### src/rtl/pc_unit.sv
// Program-counter unit for the IF stage: reset/trap vectors, prioritised redirects,
// a pending-redirect register for stalled fetch, and misaligned-target detection.
module pc_unit #(
  parameter int              XLEN         = 32,
  parameter logic [XLEN-1:0] RESET_VECTOR = '0,
  parameter logic [XLEN-1:0] TRAP_VECTOR  = XLEN'('h100),
  parameter int              INC          = 4
) (
  input  logic            i_clk,
  input  logic            i_reset,
  input  logic            i_stall,
  input  logic            i_trap,
  input  logic            i_jump,
  input  logic [XLEN-1:0] i_jump_target,
  input  logic            i_branch_taken,
  input  logic [XLEN-1:0] i_branch_target,
  input  logic            i_imem_req_ready,
  output logic            o_imem_req_valid,
  output logic [XLEN-1:0] o_pc,
  output logic [XLEN-1:0] o_pc_plus_inc,
  output logic            o_flush,
  output logic            o_misalign_exc,
  output logic [XLEN-1:0] o_bad_addr,
  output logic            o_pend_valid
);

  localparam logic [XLEN-1:0] INC_VAL  = XLEN'(INC);
  localparam logic [XLEN-1:0] LOW_MASK = XLEN'(INC - 1);

  logic [XLEN-1:0] r_pc;
  logic            r_reqValid;
  logic            r_flush;
  logic            r_misalign;
  logic [XLEN-1:0] r_badAddr;
  logic            r_pendValid;
  logic            r_pendTrap;
  logic [XLEN-1:0] r_pendTarget;

  logic            w_adv;
  logic            w_live;
  logic            w_liveMis;
  logic [XLEN-1:0] w_rawTarget;
  logic [XLEN-1:0] w_liveTarget;
  logic            w_keepPending;

  assign w_adv = r_reqValid & i_imem_req_ready & ~i_stall;

  always_comb begin
    w_live       = 1'b0;
    w_liveMis    = 1'b0;
    w_rawTarget  = '0;
    w_liveTarget = TRAP_VECTOR;
    if (i_trap) begin
      w_live = 1'b1;
    end else if (i_jump || i_branch_taken) begin
      w_live       = 1'b1;
      w_rawTarget  = i_jump ? i_jump_target : i_branch_target;
      w_liveMis    = (w_rawTarget & LOW_MASK) != '0;
      w_liveTarget = w_liveMis ? TRAP_VECTOR : w_rawTarget;
    end
  end

  // A held trap may only be displaced by another trap.
  assign w_keepPending = r_pendValid & r_pendTrap & ~i_trap;

  always_ff @(posedge i_clk or posedge i_reset) begin
    if (i_reset) begin
      r_pc         <= RESET_VECTOR;
      r_reqValid   <= 1'b0;
      r_flush      <= 1'b0;
      r_misalign   <= 1'b0;
      r_badAddr    <= '0;
      r_pendValid  <= 1'b0;
      r_pendTrap   <= 1'b0;
      r_pendTarget <= '0;
    end else begin
      r_reqValid <= 1'b1;
      r_flush    <= w_live | (r_pendValid & w_adv);
      r_misalign <= w_liveMis;
      if (w_liveMis) begin
        r_badAddr <= w_rawTarget;
      end
      if (w_live && w_adv) begin
        r_pc        <= w_liveTarget;
        r_pendValid <= 1'b0;
      end else if (w_live) begin
        if (!w_keepPending) begin
          r_pendValid  <= 1'b1;
          r_pendTrap   <= i_trap;
          r_pendTarget <= w_liveTarget;
        end
      end else if (r_pendValid && w_adv) begin
        r_pc        <= r_pendTarget;
        r_pendValid <= 1'b0;
      end else if (w_adv) begin
        r_pc <= r_pc + INC_VAL;
      end
    end
  end

  assign o_pc             = r_pc;
  assign o_pc_plus_inc    = r_pc + INC_VAL;
  assign o_imem_req_valid = r_reqValid;
  assign o_flush          = r_flush;
  assign o_misalign_exc   = r_misalign;
  assign o_bad_addr       = r_badAddr;
  assign o_pend_valid     = r_pendValid;

endmodule

### config.mk
export PLATFORM = ihp-sg13g2
export DESIGN_NAME = pc_unit
export DESIGN_NICKNAME = d
export VERILOG_FILES = /design/src/rtl/pc_unit.sv
export SDC_FILE = /design/constraint.sdc
export NUM_CORES = 1
export LEC_CHECK = 0
export BUFFER_PORTS_ARGS = -buffer_cell sg13g2_buf_2
export CAP_MARGIN = 20
export CORE_UTILIZATION = 57
export DETAILED_ROUTE_END_ITERATION = 7
export PLACE_DENSITY = 0.87
export SLEW_MARGIN = 30
export SYNTH_ARGS = -nofsm -noshare
export SYNTH_HDL_FRONTEND = slang
export SYNTH_SLANG_ARGS = --single-unit
### constraint.sdc
create_clock -name i_clk -period 3.9 [get_ports i_clk]
set_input_delay 0.585 -clock i_clk [delete_from_list [all_inputs] [get_ports i_clk]]
set_output_delay 0.585 -clock i_clk [all_outputs]
set_load 0.01 [all_outputs]
-- After elaboration in Yosys (flattened, before gate mapping)
Cells that the tools add are included.
- add/subtract/negate cells: 1
- eq/ne operators: 2
- mux-type cells: 18
- bitwise logic cells: 10
- reductions and logical operators: 9
- operator list (kind ; count):
    2-to-1 mux 32 bit ; 10
    adder 32 x 3 -> 32 bit, second input constant ; 1
    nonzero test 32 bit ; 1
    2-to-1 mux 1 bit ; 8
    nonzero test 3 bit ; 2
    AND 1 bit ; 5
    inverter 1 bit ; 4
    AND reduction 2 bit ; 2
    inequality test 3 x 2 -> 1 bit, second input constant ; 1
    AND reduction 3 bit ; 1
    logical AND 1 bit ; 2
    inequality test 2 x 1 -> 1 bit, second input constant ; 1
    logical OR 1 bit ; 1
    bitwise OR 1 bit ; 1
- bits in registers: 101
- bits of input ports: 71
- output and inout port bits: 100

-- Depth between registers and ports, before layout
Gate-level depths: netlist of the first run.
- depth in word-level cells: 6
- depth in mapped cells: 10
- gate-level depth less buffers: 5

-- Worst setup path after synthesis of the first run
Ideal clock, no wire load.
- kind: register -> output
- start: register r_pc[2], in the netlist o_pc[2]
- end: output port o_pc_plus_inc[30]
- arrival: 1206 ps
- required time: 3315 ps
- setup slack: 2109 ps
- cell stages (with the launch flop): 10
- cells stage by stage: dfrbpq_1 > buf_8 > and4_1 > buf_2 > and3_1 > buf_4 > and3_1 > buf_8 > nand3_1 > xnor2_1
- longest elaborated chain between the ends: 1
- ends and longest elaborated chain (item ; line ; text):
    from (decl) ; 30 ; logic [XLEN-1:0] r_pc;
    from (signal assigned) ; 84 ; r_pc <= w_liveTarget;
    from (signal assigned) ; 93 ; r_pc <= r_pendTarget;
    from (signal assigned) ; 96 ; r_pc <= r_pc + INC_VAL;
    adder 32 x 3 -> 32 bit ; 102 ; assign o_pc_plus_inc = r_pc + INC_VAL;
    to (decl) ; 20 ; output logic [XLEN-1:0] o_pc_plus_inc,
Every way passes these cells.

-- Worst setup path after layout of the first run
- start: register r_pc[15], in the netlist o_pc[15]
- end: output port o_pc_plus_inc[30]
Same word-level chain as after synthesis.

==> flow_metrics.env, run 1 <==
export IMPL_outcome="complete, but fails checks"
export IMPL_violations="fanout limit"
export IMPL_nets=857
export IMPL_slew_violations=0
export IMPL_min_period_ps=2340
export IMPL_netSwitchingFraction=0.199
export IMPL_maxCapViolations=0
export IMPL_combPwrFrac=0.131
export IMPL_cts_buffers=17
export IMPL_avgRoutedWirePerCell_um=28.9
export IMPL_post_cts_setup_buffers=0
export IMPL_synth_seq_cells=98
export IMPL_place_ws_ps=1710
export IMPL_path_cells="nand4_1, nor4_2, and3_1, nand3_1, xnor2_1, buf_2"
export IMPL_crit_arrival_ps=1750
export IMPL_grt_max_degree=17
export IMPL_track_usage=0.114
export IMPL_vias=5121
export IMPL_antenna_found_initial=0
export IMPL_final_setup_skew_ps=4.78
export IMPL_cts_resized=0
export IMPL_path_clk_slew_ps=40
export IMPL_fp_coreArea_um2=16700
export IMPL_dr_wl_metal3_um=10600
export IMPL_fp_dieH_um=166
export IMPL_powerDensity_nw_per_um2=207
export IMPL_antenna_cells=0
export IMPL_fill_cells=780
export IMPL_final_common_cell="buf_2"
export IMPL_yosysUniqueCellTypes=33
export IMPL_reg2reg_depth=7
export IMPL_gp_congestion=0.566
export IMPL_dr_pass1_iters=5
export IMPL_yosys_most_used_dff="dfrbpq_1"
export IMPL_worstSkewPairLatency_ps=340
export IMPL_tap_cells=0
export IMPL_io_buffers=170
export IMPL_critical_path_class="reg -> out"
export IMPL_hold_path_class="reg -> reg"
export IMPL_start_kind="flip-flop"
export IMPL_clockBufferDepth=2
export IMPL_finalWirelength_um=23100
export IMPL_rsz0062_at_grt="no"
export IMPL_synthMuxAreaShare=0.0560
export IMPL_overflow=0
export IMPL_area_growth_pct=19.9
export IMPL_crit_family="simple AND/OR/NAND/NOR gates"
export IMPL_ys_seq_area_frac=0.494
export IMPL_fmax_mhz=428
export IMPL_root_buffer="buf_4"
export IMPL_internal_power_mw=1.94
export IMPL_path_buf_inv=1
export IMPL_relSlewSlack=0.853
export IMPL_grt_pass1_wl_um=35300
export IMPL_boundaryPins=171
export IMPL_crit_slowest_cell="nor4_2"
export IMPL_synthSimpleGateAreaFrac=0.182
export IMPL_ant_nets=0
export IMPL_critical_path_depth=6
export IMPL_hold_viol=0
export IMPL_syn_num_nets=660
export IMPL_final_cell_mix="buf_2 (170), dfrbpq_1 (98), buf_1 (62)"
export IMPL_required_ps=3310
export IMPL_fin_tns_setup_ps=0
export IMPL_synth_comb_area_leader="simple AND/OR/NAND/NOR gates"
export IMPL_seqPwrFrac=0.629
export IMPL_die_w_um=166
export IMPL_leakage_nw=392
export IMPL_slowest_delay_ps=310
export IMPL_route_metal4_wl_um=943
export IMPL_tightest_slew_ps=368
export IMPL_setup_viol=0
export IMPL_wl_metal2_um=11500
export IMPL_rr_startpoint="o_imem_req_valid"
export IMPL_htree_levels=4
export IMPL_end_kind="output port"
export IMPL_clockPowerShare=0.240
export IMPL_crit_start="o_pc[15]"
export IMPL_initial_core_util=0.581
export IMPL_syn_avg_cell_area_um2=16.5
export IMPL_drc=0
export IMPL_die_area_um2=27400
export IMPL_r2r_slack_ps=2340
export IMPL_cts_tree="built"
export IMPL_rows=34
export IMPL_synth_compound_area_frac=0.149
export IMPL_timing_rr_end="o_pc[15]"
export IMPL_fin_hold_ws_ps=290
export IMPL_drt_iter0_markers=419
export IMPL_fin_ws_ps=1560
export IMPL_fin_crit_sh=0.600
export IMPL_layout_drive_gt1_share=0.239
export IMPL_cts_hold_buf=0
export IMPL_clock_sinks=98
export IMPL_min_from="r_pendTarget[21]"
export IMPL_grt_pass1_vias=5227
export IMPL_vdd_drop_max_v=0.00247
export IMPL_dp_hpwl_um=18900
export IMPL_netlist_instances=589
export IMPL_drv_fanout=1
export IMPL_via_per_inst=6.42
export IMPL_ys_warn_count=1
export IMPL_syn_area_um2=9720
export IMPL_p_switching_uw=481
export IMPL_synth_xor_area_share=0.0433
export IMPL_crit_path_end="o_pc_plus_inc[30]"
export IMPL_crit_fanout=7
-- per-stage QoR --
step           cell area (um2)  cells  power, mW   util
6_report                 11700    798       2.42  0.697
5_1_grt                  11700    798       2.50  0.697
4_1_cts                  11700    798       2.42  0.697
3_5_place_dp             11200    767       1.85  0.669
3_3_place_gp             11200    767       1.83  0.669
2_1_floorplan             9720    589       1.69      -
-- cells in the mapped netlist (10+ instances only) --
master / count / area [um2]
a21oi_1: 47 / 426
a221oi_1: 19 / 276
a22oi_1: 13 / 141
buf_1: 34 / 247
buf_2: 10 / 90.7
dfrbpq_1: 98 / 4800
inv_1: 36 / 196
mux2_1: 30 / 544
nand2_1: 55 / 399
nand3_1: 16 / 145
nor2_1: 34 / 247
nor2b_1: 18 / 163
nor3_1: 13 / 118
nor4_1: 19 / 207
o21ai_1: 61 / 553
xnor2_1: 21 / 305
-- layer usage --
layer | GRT usage | share of wire
Metal5 | 0 | 0.0015
Metal4 | 0.00118 | 0.041
Metal3 | 0.183 | 0.46
Metal2 | 0.281 | 0.50
-- tightest hold or removal path, cell delays in order, from the launching register on --
cell	delay (ps)
dfrbpq_1	180
nand2_1	40
o21ai_1	40
-- worst min path at each step --
stage,to,cells past startpoint
6_report,r_pendTarget[21],2
5_1_grt,r_pendTarget[2],2
4_1_cts,r_pendTarget[21],2
3_5_place_dp,r_pendTarget[21],2
3_3_place_gp,r_pendTarget[8],2
2_1_floorplan,r_pendTarget[8],2
-- final cells by class --
type	instances	area (um2)	share of cell area
clock buffers	17	392	0.0336
multi-input cells	400	4190	0.359
clock inverters	14	76.2	0.00654
repair buffers	232	1990	0.171
tie cells	1	7.26	0.000623
flip-flops and latches	98	4800	0.412
inverters	36	196	0.0168
-- cell families after synthesis --
group / Yosys count
AND/OR/NAND/NOR: 197
buffers and inverters: 90
multiplexers: 30
AO/OA/AOI/OAI: 144
XOR/XNOR: 29
other: 1
flip-flops: 98
-- power groups by stage --
stage | clock network [mW] | logic (mW) | registers [mW]
3_3_place_gp | 0 | 0.304 | 1.53
6_report | 0.580 | 0.316 | 1.52
2_1_floorplan | 0 | 0.153 | 1.54
5_1_grt | 0.623 | 0.345 | 1.53
4_1_cts | 0.581 | 0.317 | 1.52
3_5_place_dp | 0 | 0.316 | 1.53
-- sequential cells by signal, summed over array words and instances (netlist names) --
name / cells
o_bad_addr: 32
o_imem_req_valid: 1
o_pc: 31
o_flush: 1
o_pend_valid: 1
r_pendTarget: 30
o_misalign_exc: 1
r_pendTrap: 1
Power figures use the tool's default switching activity.
==> run 2: changes to the inputs <==
Settings changed: ABC_AREA from default to 1, CORE_UTILIZATION 57 to 48, PLACE_DENSITY 0.87 to 0.79.
Clock period 3.9 ns to 1.91 ns, I/O delays scaled along.
==> run 2 against run 1 <==
The run ends with fanout limit, setup timing unresolved. Clock-buffer cell count is 1 higher. Largest power group unchanged. Largest cell class unchanged. Combinational power rose to 4.7 times the previous value. Die area grew 13%. Highest routed layer is now Metal4. Worst hold slack worse by 67 ps. Critical endpoint is now o_pc_plus_inc[29]. Setup slack got worse by 2000 ps. Sequential share of layout area decreased by 3.2 points.
==> flow_metrics.env, run 2 <==
export IMPL_die_area_um2=30900
export IMPL_slowest_delay_ps=190
export IMPL_drt_iter0_markers=258
export IMPL_min_from="i_trap"
export IMPL_ys_warn_count=1
export IMPL_grt_pass1_vias=5219
export IMPL_place_ws_ps=-87.9
export IMPL_syn_num_nets=661
export IMPL_root_buffer="buf_8"
export IMPL_fin_tns_setup_ps=-4320
export IMPL_hold_viol=0
export IMPL_fp_dieH_um=176
export IMPL_yosys_most_used_dff="dfrbpq_1"
export IMPL_vias=5027
export IMPL_path_clk_slew_ps=30
export IMPL_hold_depth=3
export IMPL_dr_pass1_iters=5
export IMPL_p_switching_mw=1.58
export IMPL_setup_viol=21
export IMPL_outcome="complete, but fails checks"
export IMPL_cts_buffers=17
export IMPL_synth_common_cells="dfrbpq_1 (98), inv_1 (76), o21ai_1 (66)"
export IMPL_syn_area_um2=9520
export IMPL_area_growth_pct=32.8
export IMPL_fin_crit_sh=1.23
export IMPL_nets=938
export IMPL_crit_arrival_ps=2070
export IMPL_synth_top_cells_by_area="dfrbpq_1 (50%), mux2_1 (11%), o21ai_1 (6.3%)"
export IMPL_antenna_found_initial=0
export IMPL_p_total_mw=6.70
export IMPL_fin_hold_ws_ps=223
export IMPL_maxCapViolations=0
export IMPL_hold_path_class="in -> reg"
export IMPL_final_common_cell="buf_2"
export IMPL_gp_congestion=0.567
export IMPL_tap_cells=0
export IMPL_worstSkewPairLatency_ps=300
export IMPL_fill_cells=923
export IMPL_layout_drive_gt1_share=0.280
export IMPL_fmax_mhz=425
export IMPL_fin_ws_ps=-442
export IMPL_crit_start="o_pc[2]"
export IMPL_vdd_drop_max_v=0.0104
export IMPL_path_cells="nand2_2, nor3_2, nand4_1, nor3_2, nand4_1, buf_2, nor3_2, nand4_1, buf_2, nor3_2, buf_8, nand4_1, nand2_1, buf_2"
export IMPL_holdPathEnd="r_pendTrap"
export IMPL_netlist_area_leader_share=0.505
export IMPL_crit_fanout=7
export IMPL_cts_hold_buf=0
export IMPL_r2r_slack_ps=-140
export IMPL_netSwitchingFraction=0.236
export IMPL_die_w_um=176
export IMPL_place_area_um2=11500
export IMPL_drv_fanout=1
export IMPL_drc=0
export IMPL_final_setup_skew_ps=3.45
export IMPL_timing_rr_end="o_pc[27]"
export IMPL_grt_pass1_wl_um=35900
export IMPL_yosysUniqueCellTypes=29
export IMPL_yosysMostFrequentCell="dfrbpq_1"
export IMPL_antenna_cells=0
export IMPL_cts_tree="built"
export IMPL_synth_largest_area_cell="dfrbpq_1"
export IMPL_reg2reg_depth=18
export IMPL_crit_slowest_cell="dfrbpq_2"
export IMPL_grt_max_degree=17
export IMPL_syn_avg_cell_area_um2=16.1
export IMPL_avgRoutedWirePerCell_um=26.7
export IMPL_metal4_usage=0.00409
export IMPL_io_buffers=170
export IMPL_path_buf_inv=4
export IMPL_boundaryPins=171
export IMPL_start_kind="flip-flop"
export IMPL_ant_nets=0
export IMPL_violations="fanout limit, setup timing"
export IMPL_largest_reg_flops=32
export IMPL_tightest_slew_ps=325
export IMPL_min_period_ps=2350
export IMPL_powerDensity_nw_per_um2=530
export IMPL_track_usage=0.101
export IMPL_rsz0062_at_grt="yes"
export IMPL_internal_power_mw=5.12
export IMPL_netlist_instances=590
export IMPL_fp_coreArea_um2=19100
export IMPL_ys_seq_area_frac=0.505
export IMPL_seqPwrFrac=0.492
export IMPL_overflow=0
export IMPL_end_kind="output port"
export IMPL_critical_path_class="reg -> out"
export IMPL_crit_family="simple AND/OR/NAND/NOR gates"
export IMPL_htree_levels=4
export IMPL_clock_sinks=98
export IMPL_grtUsagemetal2=0.259
export IMPL_final_cell_mix="buf_2 (184), buf_1 (107), dfrbpq_1 (94)"
export IMPL_synth_seq_cells=98
export IMPL_dp_hpwl_um=18000
export IMPL_top_usage_layer="Metal2"
export IMPL_relSlewSlack=0.871
export IMPL_via_per_inst=5.71
export IMPL_combPwrFrac=0.221
export IMPL_rr_startpoint="o_pc[2]"
export IMPL_rows=36
export IMPL_final_cell_area_um2=12600
export IMPL_initial_core_util=0.499
export IMPL_slew_violations=0
export IMPL_clockBufferDepth=2
export IMPL_required_ps=1620
export IMPL_metal3_usage=0.155
export IMPL_leakage_nw=497
export IMPL_clockPowerShare=0.287
export IMPL_finalWirelength_um=23500
[run 2: cell count changes after synthesis, moves of 6 or more]
cell	before	now
nand3_1	16	10
nor4_1	19	0
mux2_1	30	58
buf_2	10	2
a21oi_1	47	40
a221oi_1	19	0
a22oi_1	13	23
nor3_1	13	3
nand2_2	0	6
inv_1	36	76
nor2_1	34	44
nor2b_1	18	33
xor2_1	8	1
[run 2: power by group through the flow]
stage,Combinational (mW),Sequential [mW],Clock [mW]
after CTS,1.47,3.29,1.94
after global routing,1.62,3.32,2.02
after global placement,1.37,3.29,0
after detailed placement,1.40,3.31,0
final,1.48,3.30,1.92
after floorplan,0.665,3.35,0
[run 2: timing repair]
action                     CTS  global route
pin swaps                    8            15
setup endpoints to repair   22            36
resized for setup           11            12
setup buffers               31            19
[run 2: worst reg2reg max path: stages (launching register included)]
cell	delay [ps]
dfrbpq_2	190
nand2_2	60
nor3_2	90
nand4_1	170
nor3_2	130
nand4_1	110
buf_2	110
nor3_2	100
nand4_1	110
buf_2	110
nor3_2	140
buf_1	110
buf_2	70
a21oi_1	70
nor2_2	80
buf_1	80
buf_1	70
o21ai_1	60
a21oi_1	60
[run 2: area by class of cell]
| cell class | count | area, um2 | share of cell area |
|---|---|---|---|
| tie cells | 1 | 7.26 | 0.000574 |
| clock inverters | 14 | 76.2 | 0.00603 |
| flip-flops and latches | 98 | 4810 | 0.380 |
| multi-input cells | 378 | 4070 | 0.322 |
| clock buffers | 18 | 757 | 0.0598 |
| inverters | 78 | 435 | 0.0344 |
| repair buffers | 293 | 2490 | 0.197 |
[run 2: cell families after synthesis]
group                  share of synthesized area
flip-flops                                 0.505
XOR/XNOR                                  0.0259
AND/OR/NAND/NOR                            0.150
buffers and inverters                     0.0738
other                                   0.000763
AO/OA/AOI/OAI                              0.135
multiplexers                               0.111
[run 2: worst max-delay path by stage]
stage          cells after the start  slack, ps                end
2_1_floorplan                     12       -100  o_pc_plus_inc[29]
3_3_place_gp                      14        -40  o_pc_plus_inc[29]
3_5_place_dp                      15        -90  o_pc_plus_inc[30]
4_1_cts                           15       -400  o_pc_plus_inc[30]
5_1_grt                           15       -650  o_pc_plus_inc[30]
6_report                          14       -440  o_pc_plus_inc[29]
[run 2: through the flow]
step / utilization / instances
5_1_grt: 0.663 / 880
4_1_cts: 0.661 / 879
2_1_floorplan: - / 590
6_report: 0.663 / 880
3_5_place_dp: 0.605 / 821
3_3_place_gp: 0.605 / 821
[run 2: metal layers]
layer	part of all wire	routed length [um]	vias to the layer above
Metal1	-	-	2592
Metal2	0.54	12600	2319
Metal3	0.43	10100	116
Metal4	0.034	807	0
Metal5	0	0	-
==> run 3: changes to the inputs <==
Settings changed: CELL_PAD_IN_SITES_DETAIL_PLACEMENT from default to 0, CELL_PAD_IN_SITES_GLOBAL_PLACEMENT from default to 1, CORE_UTILIZATION 48 to 37, PLACE_DENSITY 0.79 to default, PLACE_DENSITY_LB_ADDON from default to 0.1.
==> run 3 against run 2 <==
The flow still finishes with violations (fanout limit, setup timing). Maximum frequency up 0.91%. Register-to-register slack better by 50 ps. Clock skew about the same. Global-route usage down 1.8 points. Utilization down 16 points. Die area up 24%. Largest cell class unchanged. Clock-buffer cell count unchanged. Via count down 3.6%. Total power down 0.30%. Non-clock buffer count down 5. Highest routed layer unchanged. Critical path depth down 1. Cell area up 0.10%.
==> flow_metrics.env, run 3 (synthesized netlist as in run 2, its figures left out) <==
export IMPL_outcome="complete, but fails checks"
export IMPL_violations="fanout limit, setup timing"
export IMPL_nets=933
export IMPL_r2r_slack_ps=-90
export IMPL_clockPowerShare=0.291
export IMPL_fill_cells=1523
export IMPL_drc=0
export IMPL_relSlewSlack=0.868
export IMPL_timing_rr_end="o_pc[31]"
export IMPL_crit_arrival_ps=2040
export IMPL_ant_nets=0
export IMPL_final_cells=875
export IMPL_cts_buffers=17
export IMPL_reg2reg_depth=15
export IMPL_path_clk_slew_ps=30
export IMPL_tap_cells=0
export IMPL_hold_viol=0
export IMPL_finalWirelength_um=23600
export IMPL_fin_tns_setup_ps=-4340
export IMPL_place_ws_ps=-141
export IMPL_grt_pass1_vias=5255
export IMPL_track_usage=0.0833
export IMPL_vdd_drop_max_v=0.00429
export IMPL_final_cell_mix="buf_2 (178), buf_1 (103), dfrbpq_1 (94)"
export IMPL_rows=42
export IMPL_cts_tree="built"
export IMPL_dr_pass1_iters=4
export IMPL_largest_reg_flops=32
export IMPL_p_total_mw=6.68
export IMPL_fin_ws_ps=-421
export IMPL_gp_congestion=0.566
export IMPL_start_kind="flip-flop"
export IMPL_fmax_mhz=429
export IMPL_combPwrFrac=0.218
export IMPL_worstSkewPairLatency_ps=300
export IMPL_die_area_um2=38200
export IMPL_layout_drive_gt1_share=0.277
export IMPL_antenna_found_initial=0
export IMPL_dp_hpwl_um=19100
export IMPL_boundaryPins=171
export IMPL_required_ps=1620
export IMPL_wl_metal2_um=12100
export IMPL_clock_sinks=98
export IMPL_min_period_ps=2330
export IMPL_grt_pass1_wl_um=36400
export IMPL_crit_path_end="o_pc_plus_inc[31]"
export IMPL_final_common_cell="buf_2"
export IMPL_seqPwrFrac=0.492
export IMPL_die_w_um=195
export IMPL_fin_hold_ws_ps=233
export IMPL_initial_core_util=0.375
export IMPL_fin_crit_sh=1.22
export IMPL_cts_hold_buf=0
export IMPL_end_kind="output port"
export IMPL_clockBufferDepth=2
export IMPL_io_buffers=170
export IMPL_critical_path_class="reg -> out"
export IMPL_overflow=0
export IMPL_powerDensity_nw_per_um2=528
export IMPL_leakage_nw=870
export IMPL_internal_power_mw=5.13
export IMPL_netSwitchingFraction=0.233
export IMPL_p_switching_mw=1.55
export IMPL_setup_viol=20
export IMPL_dr_wl_metal3_um=11300
export IMPL_avgRoutedWirePerCell_um=27.0
export IMPL_rr_startpoint="o_pc[2]"
export IMPL_drv_fanout=1
export IMPL_top_layer="Metal4"
export IMPL_fp_coreArea_um2=25400
export IMPL_vias=4848
export IMPL_htree_levels=4
export IMPL_dpl_cell_count=824
export IMPL_drt_iter0_markers=227
export IMPL_crit_fanout=8
export IMPL_route_metal4_wl_um=175
export IMPL_slew_violations=0
export IMPL_fp_dieH_um=195
export IMPL_grt_max_degree=17
export IMPL_tightest_slew_ps=332
export IMPL_crit_start="o_pc[2]"
export IMPL_hold_path_class="in -> reg"
export IMPL_via_per_inst=5.54
export IMPL_maxCapViolations=0
export IMPL_antenna_cells=0
export IMPL_area_growth_pct=33.0
export IMPL_rsz0062_at_grt="yes"
export IMPL_root_buffer="buf_8"
export IMPL_final_setup_skew_ps=3.69
==> run 3: final cells by class <==
| class | instances | area (um2) | area share |
|---|---|---|---|
| Tie cell | 1 | 7.26 | 0.000573 |
| Inverter | 78 | 434 | 0.0343 |
| Timing Repair Buffer | 288 | 2520 | 0.199 |
| Clock inverter | 14 | 76.2 | 0.00602 |
| Clock buffer | 18 | 757 | 0.0598 |
| Multi-Input combinational cell | 378 | 4060 | 0.321 |
| Sequential cell | 98 | 4810 | 0.380 |
==> run 3: worst min-delay path by stage <==
stage                              from  depth (start not counted)            end  slack [ps]
after CTS                        i_trap                          3     r_pendTrap         210
after floorplan              r_pendTrap                          2     r_pendTrap         270
after detailed placement     r_pendTrap                          2     r_pendTrap         290
after global routing             i_trap                          3     r_pendTrap         220
after global placement    o_bad_addr[8]                          2  o_bad_addr[8]         280
final                            i_trap                          3     r_pendTrap         230
==> run 3: worst max-delay path: stages, from the launching register on <==
cell      delay (ps)
dfrbpq_2         190
nand2_2           60
nor3_2            90
nand4_1          170
nor3_2           120
nand4_1          120
buf_4            110
nor3_2           110
nand4_1          180
nor3_2           160
buf_8            130
nand4_1          160
nand2_2           60
buf_2             90
==> run 3: timing repair <==
| action | in CTS | in global routing |
|---|---|---|
| setup buffers | 13 | 10 |
| hold endpoints to repair | 0 | 0 |
| setup endpoints to repair | 21 | 31 |
| gates resized for setup | 6 | 12 |
| pin swaps | 7 | 11 |
==> run 3: through the flow <==
stage           util  cell area [um2]
6_report       0.499            12700
5_1_grt        0.499            12700
4_1_cts        0.494            12500
3_5_place_dp   0.458            11600
3_3_place_gp   0.458            11600
2_1_floorplan      -             9540
==> run 3: power by group through the flow <==
stage          Sequential (mW)  Clock [mW]  Combinational, mW
2_1_floorplan             3.35           0              0.665
3_3_place_gp              3.30           0               1.41
3_5_place_dp              3.31           0               1.43
4_1_cts                   3.29        1.98               1.45
5_1_grt                   3.32        2.06               1.60
6_report                  3.29        1.94               1.45
==> run 3: metal layers <==
metal,GRT usage,up-vias
Metal5,0,-
Metal4,0.000232,0
Metal3,0.140,45
Metal2,0.199,2226
Metal1,-,2577
